This design was run with modified .lib files in place of the original ASAP7 PDK's. Gate delays, capacitances and power were changed (see the excerpt below), so these are not the results of the original ASAP7. The PDK's .lef, .gds and wire RC files are unchanged.

--- config.mk ---
export PLATFORM = asap7
export DESIGN_NAME = ev_lat_tracker
export DESIGN_NICKNAME = d
export VERILOG_FILES = /design/src/rtl/ev_lat_tracker.sv
export SDC_FILE = /design/constraint.sdc
export NUM_CORES = 2
export LEC_CHECK = 0
export BUFFER_PORTS_ARGS = -buffer_cell BUFx2_ASAP7_75t_R
export CAP_MARGIN = 10
export CORE_ASPECT_RATIO = 1.25
export CORE_MARGIN = 1.2
export CORE_UTILIZATION = 63
export CORNER = TC
export DETAILED_ROUTE_END_ITERATION = 16
export PLACE_DENSITY_LB_ADDON = 0.25
export REMOVE_ABC_BUFFERS = 1
export SKIP_LAST_GASP = 1
export SYNTH_ARGS = -nofsm -noshare
export SYNTH_HDL_FRONTEND = slang
export SYNTH_SLANG_ARGS = --single-unit
export TC_NLDM_LIB_FILES = /design/modified/asap7sc7p5t_AO_RVT_TT_nldm_211120.lib /design/modified/asap7sc7p5t_INVBUF_RVT_TT_nldm_220122.lib /design/modified/asap7sc7p5t_OA_RVT_TT_nldm_211120.lib /design/modified/asap7sc7p5t_SIMPLE_RVT_TT_nldm_211120.lib /design/modified/asap7sc7p5t_SEQ_RVT_TT_nldm_220123.lib
--- constraint.sdc ---
# times in ps, capacitances in fF
create_clock -name clk -period 1516 [get_ports clk]
set_input_delay 75.8 -clock clk [delete_from_list [all_inputs] [get_ports clk]]
set_output_delay 75.8 -clock clk [all_outputs]
set_load 5 [all_outputs]
--- src/rtl/ev_lat_tracker.sv ---
// Event latency tracker: pairs start/end events by ID and queues latency records in a show-ahead FIFO.
// Define EV_LAT_TIMEOUT_EN to build the expiry scanner that retires stale IDs as out_kind=1 records.
module ev_lat_tracker #(
    parameter int ID_W      = 4,
    parameter int TS_W      = 64,
    parameter int OUT_DEPTH = 4
) (
    input  logic            clk,
    input  logic            rst_n,
    input  logic            start_valid,
    output logic            start_ready,
    input  logic [ID_W-1:0] start_id,
    input  logic            end_valid,
    output logic            end_ready,
    input  logic [ID_W-1:0] end_id,
    input  logic [TS_W-1:0] timeout_cycles,
    output logic            out_valid,
    input  logic            out_ready,
    output logic [ID_W-1:0] out_id,
    output logic            out_kind,
    output logic [TS_W-1:0] out_start_ts,
    output logic [TS_W-1:0] out_end_ts,
    output logic [TS_W-1:0] out_delta,
    output logic [ID_W:0]   active_count
);
    localparam int NUM_IDS = 1 << ID_W;
    localparam int PTR_W   = $clog2(OUT_DEPTH);
    localparam int CNT_W   = PTR_W + 1;
    localparam logic [CNT_W:0] DEPTH_C = OUT_DEPTH[CNT_W:0];

    logic [TS_W-1:0]    ts_reg;
    logic [NUM_IDS-1:0] active_reg;
    logic [NUM_IDS-1:0] active_next;
    logic [TS_W-1:0]    start_ts_mem [NUM_IDS];
    logic [ID_W:0]      active_count_reg;
    logic [ID_W:0]      active_count_next;

    logic               pipe_valid_reg;
    logic [ID_W-1:0]    pipe_id_reg;
    logic [TS_W-1:0]    pipe_start_reg;
    logic [TS_W-1:0]    pipe_end_reg;

    logic [ID_W-1:0]    fifo_id_mem    [OUT_DEPTH];
    logic [TS_W-1:0]    fifo_start_mem [OUT_DEPTH];
    logic [TS_W-1:0]    fifo_end_mem   [OUT_DEPTH];
    logic [PTR_W-1:0]   wr_ptr_reg;
    logic [PTR_W-1:0]   rd_ptr_reg;
    logic [CNT_W-1:0]   fifo_count_reg;
    logic [CNT_W-1:0]   fifo_count_next;

    logic [CNT_W:0]     occupancy;
    logic               fifo_room;
    logic               start_fire;
    logic               end_fire;
    logic               retire;
    logic [ID_W-1:0]    retire_id;
    logic               fifo_push;
    logic               fifo_pop;

    // Room is judged against queued records plus the one still in the pipeline stage.
    always_comb begin
        occupancy   = {1'b0, fifo_count_reg} + {{CNT_W{1'b0}}, pipe_valid_reg};
        fifo_room   = occupancy < DEPTH_C;
        end_ready   = rst_n && active_reg[end_id] && fifo_room;
        end_fire    = end_valid && end_ready;
        start_ready = rst_n && !active_reg[start_id] && !(end_fire && (end_id == start_id));
        start_fire  = start_valid && start_ready;
    end

`ifdef EV_LAT_TIMEOUT_EN
    logic [ID_W-1:0] scan_ptr_reg;
    logic [TS_W-1:0] scan_elapsed;
    logic            scan_hold;
    logic            expire;
    logic            pipe_kind_reg;
    logic            fifo_kind_mem [OUT_DEPTH];

    // The scanner yields to any end activity so the two never retire in the same cycle.
    always_comb begin
        scan_elapsed = ts_reg - start_ts_mem[scan_ptr_reg];
        scan_hold    = end_fire || (end_valid && (end_id == scan_ptr_reg)) || !fifo_room;
        expire       = !scan_hold && active_reg[scan_ptr_reg] &&
                       (timeout_cycles != '0) && (scan_elapsed >= timeout_cycles);
    end

    assign retire    = end_fire || expire;
    assign retire_id = end_fire ? end_id : scan_ptr_reg;

    always_ff @(posedge clk or negedge rst_n) begin
        if (!rst_n) begin
            scan_ptr_reg <= '0;
        end else if (!scan_hold) begin
            scan_ptr_reg <= scan_ptr_reg + 1'b1;
        end
    end

    always_ff @(posedge clk) begin
        if (retire) begin
            pipe_kind_reg <= expire;
        end
        if (fifo_push) begin
            fifo_kind_mem[wr_ptr_reg] <= pipe_kind_reg;
        end
    end

    assign out_kind = out_valid && fifo_kind_mem[rd_ptr_reg];
`else
    logic unused_timeout;

    assign unused_timeout = ^timeout_cycles;
    assign retire         = end_fire;
    assign retire_id      = end_id;
    assign out_kind       = 1'b0;
`endif

    for (genvar gi = 0; gi < NUM_IDS; gi++) begin : g_active
        localparam logic [ID_W-1:0] GI_ID = ID_W'(gi);
        assign active_next[gi] = (start_fire && (start_id == GI_ID)) ? 1'b1 :
                                 (retire && (retire_id == GI_ID))    ? 1'b0 :
                                 active_reg[gi];
    end

    assign fifo_push = pipe_valid_reg;
    assign fifo_pop  = out_valid && out_ready;

    always_comb begin
        active_count_next = active_count_reg;
        case ({start_fire, retire})
            2'b10:   active_count_next = active_count_reg + 1'b1;
            2'b01:   active_count_next = active_count_reg - 1'b1;
            default: active_count_next = active_count_reg;
        endcase
        fifo_count_next = fifo_count_reg;
        case ({fifo_push, fifo_pop})
            2'b10:   fifo_count_next = fifo_count_reg + 1'b1;
            2'b01:   fifo_count_next = fifo_count_reg - 1'b1;
            default: fifo_count_next = fifo_count_reg;
        endcase
    end

    always_ff @(posedge clk or negedge rst_n) begin
        if (!rst_n) begin
            ts_reg           <= '0;
            active_reg       <= '0;
            active_count_reg <= '0;
            pipe_valid_reg   <= 1'b0;
            wr_ptr_reg       <= '0;
            rd_ptr_reg       <= '0;
            fifo_count_reg   <= '0;
        end else begin
            ts_reg           <= ts_reg + 1'b1;
            active_reg       <= active_next;
            active_count_reg <= active_count_next;
            pipe_valid_reg   <= retire;
            fifo_count_reg   <= fifo_count_next;
            if (fifo_push) begin
                wr_ptr_reg <= wr_ptr_reg + 1'b1;
            end
            if (fifo_pop) begin
                rd_ptr_reg <= rd_ptr_reg + 1'b1;
            end
        end
    end

    // Storage arrays carry no reset so they map onto RAM; the start time is read out registered.
    always_ff @(posedge clk) begin
        if (start_fire) begin
            start_ts_mem[start_id] <= ts_reg;
        end
        if (retire) begin
            pipe_id_reg    <= retire_id;
            pipe_start_reg <= start_ts_mem[retire_id];
            pipe_end_reg   <= ts_reg;
        end
        if (fifo_push) begin
            fifo_id_mem[wr_ptr_reg]    <= pipe_id_reg;
            fifo_start_mem[wr_ptr_reg] <= pipe_start_reg;
            fifo_end_mem[wr_ptr_reg]   <= pipe_end_reg;
        end
    end

    assign out_valid    = fifo_count_reg != '0;
    assign active_count = active_count_reg;

    // Fields are masked by out_valid so an empty or reset FIFO presents all zeros.
    always_comb begin
        out_id       = '0;
        out_start_ts = '0;
        out_end_ts   = '0;
        if (out_valid) begin
            out_id       = fifo_id_mem[rd_ptr_reg];
            out_start_ts = fifo_start_mem[rd_ptr_reg];
            out_end_ts   = fifo_end_mem[rd_ptr_reg];
        end
        out_delta = out_end_ts - out_start_ts;
    end

endmodule

--- asap7_excerpts/config.mk ---
# From asap7/config.mk (excerpt)
# A value set with ?= is a default, which the design's own settings replace.
export DONT_USE_CELLS          = *x1p*_ASAP7* *xp*_ASAP7*
export DONT_USE_CELLS          += SDF* ICG*
export PLACE_DENSITY ?= 0.60
export MIN_ROUTING_LAYER       ?= M2
export MIN_CLK_ROUTING_LAYER   ?= M4
export MAX_ROUTING_LAYER       ?= M7
--- asap7_excerpts/tech.lef ---
# From asap7/lef/asap7_tech_1x_201209.lef (excerpt)
LAYER M2
  TYPE ROUTING ;
  DIRECTION HORIZONTAL ;
  WIDTH 0.018 ;
  PITCH 0.045 0.036 ;
END M2
LAYER M3
  TYPE ROUTING ;
  DIRECTION VERTICAL ;
  PITCH 0.036 ;
  WIDTH 0.018 ;
END M3
LAYER M4
  TYPE ROUTING ;
  DIRECTION HORIZONTAL ;
  PITCH 0.048 ;
  WIDTH 0.024 ;
END M4
LAYER M5
  TYPE ROUTING ;
  DIRECTION VERTICAL ;
  PITCH 0.048 ;
  WIDTH 0.024 ;
END M5
LAYER M6
  TYPE ROUTING ;
  DIRECTION HORIZONTAL ;
  PITCH 0.064 ;
  WIDTH 0.032 ;
END M6
LAYER M7
  TYPE ROUTING ;
  DIRECTION VERTICAL ;
  PITCH 0.064 ;
  WIDTH 0.032 ;
  TYPE ROUTING ;
  DIRECTION VERTICAL ;
END M7
# From asap7/lef/asap7sc7p5t_28_R_1x_220121a.lef (excerpt)
SITE asap7sc7p5t
  CLASS CORE ;
  SIZE 0.054 BY 0.270 ;
END asap7sc7p5t
--- asap7_excerpts/setRC.tcl ---
# From asap7/setRC.tcl (excerpt)
# Resistance in kohm and capacitance in fF, per um of wire. Final timing uses extracted values instead.
set_layer_rc -layer M2 -resistance 4.62311E-02 -capacitance 1.84542E-01
set_layer_rc -layer M3 -resistance 3.63251E-02 -capacitance 1.53955E-01
set_layer_rc -layer M4 -resistance 2.03083E-02 -capacitance 1.89434E-01
set_layer_rc -layer M5 -resistance 1.93005E-02 -capacitance 1.71593E-01
set_layer_rc -layer M6 -resistance 1.18619E-02 -capacitance 1.76146E-01
set_layer_rc -layer M7 -resistance 1.25311E-02 -capacitance 1.47030E-01
set_wire_rc -signal -resistance 3.23151E-02 -capacitance 1.73323E-01
set_wire_rc -clock -resistance 5.13971E-02 -capacitance 1.44549E-01
--- asap7_excerpts/modified/cells.lib ---
/* Modified .lib (not the original ASAP7 values) */
/* Excerpt of the modified library that the flow read. Cells: for some kinds of gate, the type with
   the most instances after synthesis. Some cells of the worst setup path after layout are included.
   Some of that path's arcs have their delay table, with only the index points near the path's slews
   and loads. Of an arc's conditions, only those that set its delay on the path are kept. Further
   tables are examples, with their first few index points only. All files have the units and
   conditions of the first. Everything else is left out. */
/* /design/modified/asap7sc7p5t_AO_RVT_TT_nldm_211120.lib (modified) */
library (asap7sc7p5t_AO_RVT_TT_nldm_211120) {
  delay_model : table_lookup;
  capacitive_load_unit (1,ff);
  leakage_power_unit : "1pW";
  time_unit : "1ps";
  voltage_unit : "1V";
  nom_voltage : 0.7;
  lu_table_template (delay_template_7x7_x1) {
    variable_1 : input_net_transition;
    variable_2 : total_output_net_capacitance;
  }
  cell (AO211x2_ASAP7_75t_R) {
    area : 0.23328;
    pin (Y) {
      direction : output;
      function : "(A1 * A2) + (B) + (C)";
      timing () {
        related_pin : "C";
        timing_sense : positive_unate;
        timing_type : combinational;
        when : "(A1 * !A2 * !B)";
        cell_fall (delay_template_7x7_x1) {
          index_1 ("20, 40");
          index_2 ("1.44, 2.88");
          values ( \
            "48.3145, 54.5353", \
            "57.6142, 63.9434" \
          );
        }
      }
    }
    pin (A1) {
      direction : input;
      capacitance : 1.02226;
    }
    pin (A2) {
      direction : input;
      capacitance : 0.963201;
    }
    pin (B) {
      direction : input;
      capacitance : 0.926751;
    }
    pin (C) {
      direction : input;
      capacitance : 0.971652;
    }
  }
  cell (AOI21x1_ASAP7_75t_R) {
    area : 0.11664;
    leakage_power () {
      value : 123.15;
    }
    pin (Y) {
      direction : output;
      function : "(!A1 * !B) + (!A2 * !B)";
    }
    pin (A1) {
      direction : input;
      capacitance : 1.25715;
    }
    pin (A2) {
      direction : input;
      capacitance : 1.08852;
    }
    pin (B) {
      direction : input;
      capacitance : 1.28184;
    }
  }
}
/* /design/modified/asap7sc7p5t_INVBUF_RVT_TT_nldm_220122.lib (modified) */
library (asap7sc7p5t_INVBUF_RVT_TT_nldm_211120) {
  lu_table_template (delay_template_7x7_x1) {
    variable_1 : input_net_transition;
    variable_2 : total_output_net_capacitance;
  }
  cell (BUFx10_ASAP7_75t_R) {
    area : 0.20412;
    pin (Y) {
      direction : output;
      function : "A";
      timing () {
        related_pin : "A";
        timing_sense : positive_unate;
        timing_type : combinational;
        cell_fall (delay_template_7x7_x1) {
          index_1 ("160, 320");
          index_2 ("46.08, 92.16, 184.32");
          values ( \
            "81.5867, 98.31, 130.844", \
            "104.319, 121.512, 153.919" \
          );
        }
      }
    }
    pin (A) {
      direction : input;
      capacitance : 1.26729;
    }
  }
  cell (BUFx2_ASAP7_75t_R) {
    area : 0.0729;
    leakage_power () {
      value : 152.797;
    }
    pin (Y) {
      direction : output;
      function : "A";
    }
    pin (A) {
      direction : input;
      capacitance : 0.560993;
    }
  }
  cell (INVx1_ASAP7_75t_R) {
    area : 0.04374;
    leakage_power () {
      value : 71.1107;
    }
    pin (Y) {
      direction : output;
      function : "!A";
      timing () {
        related_pin : "A";
        timing_sense : negative_unate;
        timing_type : combinational;
        cell_rise (delay_template_7x7_x1) {
          index_1 ("5, 10, 20");
          index_2 ("0.72, 1.44");
          values ( \
            "10.5679, 15.0571", \
            "13.31, 17.7723", \
            "17.7376, 23.361" \
          );
        }
      }
    }
    pin (A) {
      direction : input;
      capacitance : 0.737714;
    }
  }
}
/* /design/modified/asap7sc7p5t_OA_RVT_TT_nldm_211120.lib (modified) */
library (asap7sc7p5t_OA_RVT_TT_nldm_211120) {
  lu_table_template (delay_template_7x7_x1) {
    variable_1 : input_net_transition;
    variable_2 : total_output_net_capacitance;
  }
  power_lut_template (power_template_7x7_x1) {
    variable_1 : input_transition_time;
    variable_2 : total_output_net_capacitance;
  }
  cell (OA21x2_ASAP7_75t_R) {
    area : 0.10206;
    leakage_power () {
      value : 188.491;
    }
    pin (Y) {
      direction : output;
      function : "(A1 * B) + (A2 * B)";
      timing () {
        related_pin : "A2";
        timing_sense : positive_unate;
        timing_type : combinational;
        cell_fall (delay_template_7x7_x1) {
          index_1 ("20, 40, 80, 160");
          index_2 ("2.88, 5.76");
          values ( \
            "59.646, 70.4381", \
            "70.9986, 81.8364", \
            "87.6582, 98.8771", \
            "110.943, 122.767" \
          );
        }
      }
      internal_power () {
        related_pin : "B";
        when : "(!A1 * A2)";
        rise_power (power_template_7x7_x1) {
          index_1 ("5, 10, 20");
          index_2 ("1.44, 2.88");
          values ( \
            "0.166483, 0.174528", \
            "0.162934, 0.170736", \
            "0.158923, 0.162535" \
          );
        }
      }
    }
    pin (A1) {
      direction : input;
      capacitance : 0.665621;
    }
    pin (A2) {
      direction : input;
      capacitance : 0.701869;
    }
    pin (B) {
      direction : input;
      capacitance : 0.687185;
    }
  }
}
/* /design/modified/asap7sc7p5t_SIMPLE_RVT_TT_nldm_211120.lib (modified) */
library (asap7sc7p5t_SIMPLE_RVT_TT_nldm_211120) {
  lu_table_template (delay_template_7x7_x1) {
    variable_1 : input_net_transition;
    variable_2 : total_output_net_capacitance;
  }
  power_lut_template (power_template_7x7_x1) {
    variable_1 : input_transition_time;
    variable_2 : total_output_net_capacitance;
  }
  cell (AND2x2_ASAP7_75t_R) {
    area : 0.08748;
    leakage_power () {
      value : 224.679;
    }
    pin (Y) {
      direction : output;
      function : "(A * B)";
      timing () {
        related_pin : "A";
        timing_sense : positive_unate;
        timing_type : combinational;
        cell_fall (delay_template_7x7_x1) {
          index_1 ("80, 160, 320");
          index_2 ("1.44, 2.88, 5.76");
          values ( \
            "52.0919, 56.3547, 63.2872", \
            "69.4704, 74.1885, 81.5449", \
            "93.44, 98.8393, 106.982" \
          );
        }
      }
    }
    pin (A) {
      direction : input;
      capacitance : 0.546158;
    }
    pin (B) {
      direction : input;
      capacitance : 0.594744;
    }
  }
  cell (MAJx2_ASAP7_75t_R) {
    area : 0.13122;
    leakage_power () {
      value : 239.902;
    }
    pin (Y) {
      direction : output;
      function : "(A * B) + (A * C) + (B * C)";
      timing () {
        related_pin : "A";
        timing_sense : positive_unate;
        timing_type : combinational;
        cell_rise (delay_template_7x7_x1) {
          index_1 ("5, 10");
          index_2 ("1.44, 2.88, 5.76");
          values ( \
            "23.7691, 27.9868, 35.1482", \
            "25.3871, 29.5964, 36.7575" \
          );
        }
      }
    }
    pin (A) {
      direction : input;
      capacitance : 0.615547;
    }
    pin (B) {
      direction : input;
      capacitance : 1.16154;
    }
    pin (C) {
      direction : input;
      capacitance : 0.98778;
    }
  }
  cell (NAND2x1_ASAP7_75t_R) {
    area : 0.08748;
    leakage_power () {
      value : 107.658;
    }
    pin (Y) {
      direction : output;
      function : "(!A) + (!B)";
      timing () {
        related_pin : "A";
        timing_sense : negative_unate;
        timing_type : combinational;
        cell_rise (delay_template_7x7_x1) {
          index_1 ("5, 10");
          index_2 ("0.72, 1.44");
          values ( \
            "10.5846, 13.6081", \
            "12.3343, 15.4571" \
          );
        }
      }
      internal_power () {
        related_pin : "B";
        rise_power (power_template_7x7_x1) {
          index_1 ("5, 10");
          index_2 ("0.72, 1.44");
          values ( \
            "0.176444, 0.183463", \
            "0.169503, 0.175002" \
          );
        }
      }
    }
    pin (A) {
      direction : input;
      capacitance : 1.26743;
    }
    pin (B) {
      direction : input;
      capacitance : 1.26762;
    }
  }
  cell (NOR2x1_ASAP7_75t_R) {
    area : 0.08748;
    leakage_power () {
      value : 94.3722;
    }
    pin (Y) {
      direction : output;
      function : "(!A * !B)";
      timing () {
        related_pin : "A";
        timing_sense : negative_unate;
        timing_type : combinational;
        cell_rise (delay_template_7x7_x1) {
          index_1 ("5, 10, 20");
          index_2 ("0.72, 1.44");
          values ( \
            "10.7305, 13.9744", \
            "12.469, 15.7384", \
            "15.2291, 18.8672" \
          );
        }
      }
    }
    pin (A) {
      direction : input;
      capacitance : 1.35184;
    }
    pin (B) {
      direction : input;
      capacitance : 1.37319;
    }
  }
  cell (OR3x1_ASAP7_75t_R) {
    area : 0.08748;
    leakage_power () {
      value : 149.168;
    }
    pin (Y) {
      direction : output;
      function : "(A) + (B) + (C)";
    }
    pin (A) {
      direction : input;
      capacitance : 0.585594;
    }
    pin (B) {
      direction : input;
      capacitance : 0.547531;
    }
    pin (C) {
      direction : input;
      capacitance : 0.547815;
    }
  }
  cell (OR4x1_ASAP7_75t_R) {
    area : 0.10206;
    pin (Y) {
      direction : output;
      function : "(A) + (B) + (C) + (D)";
      timing () {
        related_pin : "C";
        timing_sense : positive_unate;
        timing_type : combinational;
        cell_fall (delay_template_7x7_x1) {
          index_1 ("20, 40, 80, 160");
          index_2 ("1.44, 2.88");
          values ( \
            "54.7746, 63.1425", \
            "59.658, 68.0123", \
            "67.5124, 76.1929", \
            "79.06, 88.1271" \
          );
        }
      }
    }
    pin (A) {
      direction : input;
      capacitance : 0.590213;
    }
    pin (B) {
      direction : input;
      capacitance : 0.546336;
    }
    pin (C) {
      direction : input;
      capacitance : 0.542299;
    }
    pin (D) {
      direction : input;
      capacitance : 0.56156;
    }
  }
  cell (TIEHIx1_ASAP7_75t_R) {
    area : 0.04374;
    leakage_power () {
      value : 1.29771;
    }
    pin (H) {
      direction : output;
      function : "1";
    }
  }
  cell (XNOR2x1_ASAP7_75t_R) {
    area : 0.17496;
    pin (Y) {
      direction : output;
      function : "(A * B) + (!A * !B)";
      timing () {
        related_pin : "B";
        timing_sense : positive_unate;
        timing_type : combinational;
        when : "A";
        cell_fall (delay_template_7x7_x1) {
          index_1 ("10, 20, 40");
          index_2 ("0.72, 1.44, 2.88");
          values ( \
            "35.4758, 39.9541, 48.2029", \
            "41.9876, 46.4731, 54.6997", \
            "52.7172, 57.2854, 65.6809" \
          );
        }
      }
    }
    pin (A) {
      direction : input;
      capacitance : 2.0666;
    }
    pin (B) {
      direction : input;
      capacitance : 2.06224;
    }
  }
  cell (XNOR2x2_ASAP7_75t_R) {
    area : 0.16038;
    leakage_power () {
      value : 227.076;
    }
    pin (Y) {
      direction : output;
      function : "(A * B) + (!A * !B)";
    }
    pin (A) {
      direction : input;
      capacitance : 1.32281;
    }
    pin (B) {
      direction : input;
      capacitance : 1.27887;
    }
  }
}
/* /design/modified/asap7sc7p5t_SEQ_RVT_TT_nldm_220123.lib (modified) */
library (asap7sc7p5t_SEQ_RVT_TT_nldm_220123) {
  lu_table_template (delay_template_7x7) {
    variable_1 : input_net_transition;
    variable_2 : total_output_net_capacitance;
  }
  power_lut_template (passive_power_template_7x1) {
    variable_1 : input_transition_time;
  }
  cell (DFFASRHQNx1_ASAP7_75t_R) {
    area : 0.37908;
    pin (QN) {
      direction : output;
      function : "IQN";
      timing () {
        related_pin : "CLK";
        timing_sense : non_unate;
        timing_type : rising_edge;
        cell_fall (delay_template_7x7) {
          index_1 ("10, 20");
          index_2 ("5.76, 11.52");
          values ( \
            "109.558, 138.312", \
            "114.031, 142.787" \
          );
        }
      }
    }
    pin (CLK) {
      direction : input;
      capacitance : 0.541592;
    }
    pin (D) {
      direction : input;
      capacitance : 0.657164;
    }
    pin (RESETN) {
      direction : input;
      capacitance : 0.865554;
    }
    pin (SETN) {
      direction : input;
      capacitance : 1.26296;
    }
    ff (IQN,IQNN) {
      clear : "!SETN";
      clocked_on : "CLK";
      next_state : "!D";
      preset : "!RESETN";
    }
  }
  cell (DFFHQNx1_ASAP7_75t_R) {
    area : 0.2916;
    leakage_power () {
      value : 330.821;
    }
    pin (QN) {
      direction : output;
      function : "IQN";
    }
    pin (CLK) {
      direction : input;
      capacitance : 0.555441;
      internal_power () {
        when : "(!D * !QN)";
        fall_power (passive_power_template_7x1) {
          index_1 ("5, 10, 20");
          values ( \
            "0.464808, 0.462028, 0.45725" \
          );
        }
      }
    }
    pin (D) {
      direction : input;
      capacitance : 0.653822;
    }
    ff (IQN,IQNN) {
      clocked_on : "CLK";
      next_state : "!D";
    }
  }
}
(results with the modified .lib)
# --- Yosys cells after proc, flatten, opt, wreduce, memory -nomap -nowiden ---
# Memories as Yosys holds them, arrays and structs flattened. A register that Yosys moved wholly into a read port is not among the register bits.
# Index checks and enable logic that the tools add are counted.
op_classes:
  add_sub_neg: 9
  muxes: 45
  n_lt_le_gt_ge: 3
  eq_ne: 35
  reduce_logical: 63
ops:
  columns: ["op", "count"]
  rows:
  - ["64-bit two-way mux", 2]
  - ["64-bit by 1-bit adder with 64-bit output, second input constant", 1]
  - ["4-bit equality test, second input constant", 16]
  - ["64-bit subtractor", 1]
  - ["1-bit logical AND", 40]
  - ["1-bit two-way mux", 38]
  - ["2-bit nonzero test", 18]
  - ["4-bit by 3-bit equality test with 1-bit output, second input constant", 8]
  - ["4-bit by 2-bit equality test with 1-bit output, second input constant", 4]
  - ["4-bit by 5-bit < comparator with 1-bit output, second input constant", 2]
  - ["5-bit one-hot mux with 2 select lines", 1]
  - ["1-bit binary-select mux with 4-bit select", 2]
  - ["4-bit by 1-bit equality test with 1-bit output, second input constant", 2]
  - ["4-bit zero test", 2]
  - ["3-bit one-hot mux with 2 select lines", 1]
  - ["5-bit by 1-bit adder with 5-bit output, second input constant", 1]
  - ["5-bit by 1-bit subtractor with 5-bit output, second input constant", 1]
  - ["2-bit by 1-bit adder with 2-bit output, second input constant", 2]
  - ["3-bit by 1-bit adder with 4-bit output", 1]
  - ["2-bit by 1-bit equality test with 1-bit output, second input constant", 2]
  - ["2-bit equality test, second input constant", 2]
  - ["4-bit equality test", 1]
  - ["4-bit by 3-bit < comparator with 1-bit output, second input constant", 1]
  - ["4-bit two-way mux", 1]
  - ["other kinds (4)", 5]
word_totals:
  word_cells: 183
  out_inout_bits: 205
  input_bits: 77
  ramBits: 1552
  n_memories: 4
  ff_bits: 161
memory_table:
  columns: ["name", "depth", "width", "rd", "rd_ports_with_merged_regs", "wr", "line", "rtl"]
  rows:
  - ["start_ts_mem", 16, 64, 1, 1, 1, "34", "logic [TS_W-1:0] start_ts_mem [NUM_IDS];"]
  - ["fifo_end_mem", 4, 64, 1, 0, 1, "45", "logic [TS_W-1:0] fifo_end_mem [OUT_DEPTH];"]
  - ["fifo_start_mem", 4, 64, 1, 0, 1, "44", "logic [TS_W-1:0] fifo_start_mem [OUT_DEPTH];"]
  - ["fifo_id_mem", 4, 4, 1, 0, 1, "43", "logic [ID_W-1:0] fifo_id_mem [OUT_DEPTH];"]

# --- Longest topological paths before layout ---
depth:
  ltp_word: 11
  mapped_depth: 22
  mapped_depth_nobuf: 14

# --- Least setup slack after synthesis ---
# Ideal clock, no wire load.
synth_timing:
  kind: "reg2out"
  start: "register fifo_count_reg[1]"
  end: "output out_delta[58]"
  stages_incl_launch_ff: 23
  arrival_time_ps: 1253.6
  setup_slack_ps: 186.6
  cell_sequence: "DFFASRHQNx1 AND3x1 INVx1 BUFx2 BUFx2 BUFx2 BUFx2 BUFx2 BUFx2 BUFx2 BUFx2 BUFx2 AND2x2 FAx1 INVx1 AO32x1 AO221x1 OA22x2 OA221x2 OA21x2 OA21x2 OA21x2 XOR2x2"
synth_via:
  elab_chain_cells: 3
  elab_cells_between_ends: 4
  cone_classes: "add/sub: 1; mux: 2; reduce/logical: 1"
synth_lines:
  columns: ["item", "line", "rtl"]
  rows:
  - ["from (decl)", "48", "logic [CNT_W-1:0] fifo_count_reg;"]
  - ["from (signal assigned)", "155", "fifo_count_reg <= fifo_count_next;"]
  - ["3-bit nonzero test", "182", "assign out_valid = fifo_count_reg != '0;"]
  - ["64-bit two-way mux", "190", "if (out_valid) begin"]
  - ["via out_start_ts[1]", "21", "output logic [TS_W-1:0] out_start_ts,"]
  - ["64-bit subtractor", "195", "out_delta = out_end_ts - out_start_ts;"]
  - ["to (decl)", "23", "output logic [TS_W-1:0] out_delta,"]
# The timed path passes the listed nets, and every way through them passes these cells.

# --- Worst setup path in the final report ---
layout_timing:
  start: "register rd_ptr_reg[0]"
  end: "output out_delta[60]"
layout_via:
  elab_chain_cells: 3
  elab_cells_between_ends: 5
  cone_classes: "add/sub: 1; mux: 2; memory: 2"
layout_lines:
  columns: ["item", "line", "rtl"]
  rows:
  - ["from (decl)", "47", "logic [PTR_W-1:0] rd_ptr_reg;"]
  - ["from (signal assigned)", "160", "rd_ptr_reg <= rd_ptr_reg + 1'b1;"]
  - ["memory read 4 x 64 bit (on tied branches)", null, null]
  - ["64-bit two-way mux", "190", null]
  - ["64-bit subtractor *", "195", null]
# Every way passes the cells marked *; elsewhere a longest branch is shown, timed or not.

# --- Use of the excerpt's cells after synthesis ---
synth_cells_by_type:
  columns: ["cell", "count", "area_um2"]
  rows:
  - ["DFFHQNx1", 1684, 491.054]
  - ["NAND2x1", 1641, 143.555]
  - ["OA21x2", 1086, 110.837]
  - ["BUFx2", 819, 59.705]
  - ["INVx1", 805, 35.211]
  - ["AOI21x1", 774, 90.279]
  - ["AND2x2", 645, 56.425]
  - ["OR3x1", 409, 35.779]
  - ["NOR2x1", 148, 12.947]
  - ["XNOR2x2", 101, 16.198]
  - ["DFFASRHQNx1", 93, 35.254]
  - ["AO211x2", 70, 16.330]
  - ["OR4x1", 41, 4.184]
  - ["MAJx2", 29, 3.805]
  - ["XNOR2x1", 12, 2.100]
  - ["TIEHIx1", 1, 0.044]
  - ["other types (35)", 1737, 190.575]
  - ["total", 10095, 1304.283]

# --- Worst setup path after layout, arc by arc ---
# Extracted parasitics: loads include the wires, and delays are computed at the effective capacitance, not at the whole load.
layout_path_start:
  kind: "reg2out"
  launch_clk_at_ps: 106.0
layout_path_arcs:
  columns: ["cell", "pins", "edges", "wire_delay_in_ps", "input_slew_ps", "fanout", "load_cap_fF", "cell_delay_ps", "t_out_ps"]
  rows:
  - ["DFFASRHQNx1", "CLK -> QN", "rise -> fall", 0.0, 17.9, 3, 9.68, 132.2, 238.2]
  - ["BUFx6f", "A -> Y", "fall -> fall", 0.5, 114.1, 89, 93.20, 73.3, 312.1]
  - ["BUFx10", "A -> Y", "fall -> fall", 48.6, 196.0, 116, 115.91, 83.0, 443.7]
  - ["AND2x2", "A -> Y", "fall -> fall", 70.5, 236.3, 1, 0.74, 78.5, 592.7]
  - ["AO21x1", "B -> Y", "fall -> fall", 0.1, 18.7, 2, 2.52, 56.2, 648.9]
  - ["OAI21x1", "A2 -> Y", "fall -> rise", 0.2, 44.2, 3, 3.38, 57.6, 706.8]
  - ["XNOR2x2", "A -> Y", "rise -> fall", 0.2, 130.5, 4, 5.20, 117.3, 824.3]
  - ["OA21x2", "A2 -> Y", "fall -> fall", 1.7, 51.2, 5, 4.57, 81.8, 907.8]
  - ["OR4x1", "C -> Y", "fall -> fall", 0.5, 44.2, 3, 2.71, 67.8, 976.1]
  - ["AO211x2", "C -> Y", "fall -> fall", 0.2, 36.5, 1, 0.70, 52.7, 1029.0]
  - ["OA211x2", "B -> Y", "fall -> fall", 0.1, 15.7, 2, 2.42, 77.8, 1106.9]
  - ["OA21x2", "A2 -> Y", "fall -> fall", 0.5, 35.8, 3, 3.38, 70.3, 1177.7]
  - ["OA211x2", "A2 -> Y", "fall -> fall", 0.4, 35.0, 1, 2.19, 80.4, 1258.5]
  - ["XNOR2x1", "B -> Y", "fall -> fall", 0.2, 34.1, 1, 0.83, 50.2, 1308.9]
  - ["BUFx2", "A -> Y", "fall -> fall", 0.1, 33.3, 1, 5.20, 36.9, 1346.0]
layout_capture:
  arrival_time_ps: 1346.5
  required_ps: 1440.2
  setup_slack_ps: 93.7

(results with the modified .lib)
==> impl_metrics.json <==
{
  "cts_resized": 0,
  "grt_pass1_vias": 79298,
  "fillCellCount": 10277,
  "drive_gt1_share_pct": 35.1,
  "async_flop_share_pct": 5.23,
  "cap_violations": 0,
  "cts_tree": "built",
  "dp_hpwl_um": 20700,
  "period_minus_slack_ps": 1422,
  "placed_area_um2": 1290,
  "critPathLaunchType": "flip-flop",
  "h-tree-depth": 3,
  "largest_reg_flops": 1024,
  "end_kind": "primary output",
  "cts_sinks": 1777,
  "start_util_pct": 63.6,
  "p_per_area_nw_per_um2": 5510,
  "fin_ws_ps": 93.7,
  "gp_congestion": 0.656,
  "path_clk_slew_ps": 21,
  "layout.cells.non_filler": 10358,
  "combPwrFrac_pct": 57.9,
  "dp.cells": 10184,
  "synthFlopType": "DFFHQNx1",
  "peakVddDrop_v": 0.00704,
  "seq_power_share_pct": 28.1,
  "p_sw_share_pct": 48.1,
  "critPathRequiredTime_ps": 1440,
  "drv_slew": 0,
  "fin_crit_sh_pct": 93.8,
  "fmax_mhz": 703,
  "place_ws_ps": 117,
  "rows": 187,
  "final_util_pct": 65.4,
  "tightestPinTransition_ps": 309,
  "postRouteAntennaNets": 0,
  "diodes": 0,
  "pin_count": 282,
  "worst-setup-path-type": "reg -> out",
  "yosysSeqAreaShare_pct": 40.4,
  "grt_pass1_wl_um": 46900,
  "reg2reg_depth": 12,
  "die_y_um": 53.3,
  "synth.top_cells.by_area": "DFFHQNx1 38%, NAND2x1 11%, OA21x2 8.5%, AOI21x1 6.9%, OA211x2 6.4%",
  "hold_class": "in -> async",
  "register_area_um2": 526,
  "drc": 0,
  "hold_viol": 0,
  "grt_util_all_layers_pct": 16.4,
  "finalSetupTns_ps": 0,
  "crit_fanout": 116,
  "die_area_um2": 2300,
  "syn_avg_cell_area_um2": 0.129,
  "finClkSkew_ps": 15.7,
  "yosys.area.top_type": "DFFHQNx1",
  "dr.first_iter.drc_count": 1871,
  "grt_max_degree": 130,
  "internal_power_mw": 3.83,
  "reg.largest.list": "start_ts_mem: 1024 flops, fifo_end_mem: 256 flops, fifo_start_mem: 256 flops",
  "grt.overflow.total": 0,
  "clk_latency_ps": 113,
  "ys_ff_latch": 1777,
  "multi_input_area_um2": 675,
  "vias": 90613,
  "viasPerCell": 8.75,
  "coreArea_um2": 2050,
  "fin_area_um2": 1340,
  "ctsLongestPathBuffers": 3,
  "power_mw": 7.38,
  "crit_path_start": "rd_ptr_reg[0]",
  "routedWlPerCell_um": 3.13,
  "maxSlewHeadroom_pct": 3.43,
  "p_clk_share_pct": 14.0,
  "reg2reg_from": "ts_reg[1]",
  "synth_top_area_share_pct": 37.6,
  "synth_area_um2": 1300,
  "ctsRootBufferMaster": "BUFx16f",
  "nNetsFinal": 9895,
  "area_growth_pct": 2.76,
  "p_sw_mw": 3.55,
  "firstDrtPassIters": 4,
  "io_buffers": 216,
  "holdWs_ps": 22.4,
  "final-setup-viol-count": 0,
  "p_leak_nw": 1500,
  "regMostFlops": "start_ts_mem",
  "syn_inst": 10095,
  "numCtsBuffers": 89,
  "wl_um": 32400,
  "rsz0062_at_grt": "false",
  "status": "finished clean",
  "worstPathArrival_ps": 1346,
  "die_w_um": 43.1,
  "ys_types": 51,
  "yosysWarningCount": 1
}
worst max-delay path, stage by stage, from the launching register on:
cell	delay [ps]
DFFASRHQNx1	132
BUFx6f	73
BUFx10	83
AND2x2	78
AO21x1	56
OAI21x1	58
XNOR2x2	117
OA21x2	82
OR4x1	68
AO211x2	53
OA211x2	78
OA21x2	70
OA211x2	80
XNOR2x1	50
BUFx2	37
worst paths after layout:
kind | end | slack (ps)
max in group asynchronous | ts_reg[19] | 1266
hold / removal | active_reg[9] | 22
min in group clk | fifo_count_reg[2] | 34
setup / recovery | out_delta[60] | 94
setup reg to reg | ts_reg[63] | 516
hold reg to reg | fifo_end_mem[1][48] | 80
per-layer routing:
layer	vias up	GRT usage, %	routed length, um	part of all wire [%]
M1	32868	-	-	-
M2	50616	36.7	10400	32
M3	6542	35.3	16400	51
M4	561	4.33	4720	15
M5	14	2.91	824	2.5
M6	12	0	2	0.0062
M7	-	0.110	28	0.086
Yosys cell counts (all sizes together), types with 5 or more instances:
master	n
AO211	70
OR2	128
AND2	645
AO32	5
DFFASRHQN	93
OA221	15
NOR2	149
OA211	721
XOR2	48
AND3	462
AND4	5
OA31	9
DFFHQN	1684
BUF	880
OR5	11
INV	807
XNOR2	113
AOI21	774
OA22	8
NOR3	5
AO221	10
AO21	103
MAJ	29
AOI211	13
OR4	41
NAND2	1641
OR3	410
OAI21	106
OA21	1086
area by class of cell:
| class | instances | share of cell area, % |
|---|---|---|
| Clock buffer | 127 | 3.17 |
| Inverter | 807 | 2.67 |
| Tie cell | 94 | 0.307 |
| Tap cell | 468 | 1.02 |
| Clock inverter | 39 | 0.354 |
| Timing Repair Buffer | 416 | 2.83 |
| Sequential cell | 1777 | 39.3 |
| Multi-Input combinational cell | 6629 | 50.4 |
| Timing Repair inverter | 1 | 0.00653 |
power by group through the flow:
| stage | Sequential [mW] | Combinational (mW) | Clock (mW) |
|---|---|---|---|
| floorplan | 2.13 | 3.38 | 0 |
| finish | 2.07 | 4.28 | 1.03 |
| global route | 2.10 | 4.42 | 1.07 |
| global placement | 2.11 | 4.21 | 0 |
| CTS | 2.08 | 4.25 | 1.03 |
| detailed placement | 2.12 | 4.24 | 0 |
cell usage in the layout (no fill, tap or decap), types with 8 or more instances in the layout:
cell and n:
OR3x1 409, XNOR2x2 101, OR4x1 41, OA21x2 1086, NOR2x1 148, BUFx3 144
INVx2 14, AND2x2 645, AND3x1 462, BUFx6f 46, AO21x1 94, INVx1 798
BUFx24 84, BUFx2 227, INVx4 12, DFFHQNx1 1684, XOR2x2 47, AO221x1 10
AOI211x1 13, OA211x2 721, NAND2x1 1641, OR5x1 11, XNOR2x1 12, OR2x2 128
AO21x2 9, DFFASRHQNx1 93, INVx3 9, OA31x2 9, BUFx4f 17, MAJx2 29
AO211x2 70, BUFx10 11, TIEHIx1 93, OAI21x1 106, BUFx16f 10, OA221x2 15
OA22x2 8, AOI21x1 774
repair_timing:
action                                  CTS  global route
setup buffers                             0             4
hold buffers                              1             0
gates cloned                              1             0
endpoints found under the setup margin    5             6
hold endpoints to repair                 19             0
cell families (layout without fill, tap and decap cells):
logic type / after synthesis / count (layout) / share of synthesized area [%]
DFF: 1777 / 1777 / 40.4
other: 2 / 94 / 0.00671
adders and majority gates: 32 / 32 / 0.339
and+or+nand+nor: 3503 / 3503 / 23.6
AOI/OAI and AO/OA: 2933 / 2933 / 25.8
xor gates and xnor gates: 161 / 161 / 1.99
buffers and inverters: 1687 / 1390 / 7.88
Note: power is estimated with default switching activity, not from simulation.
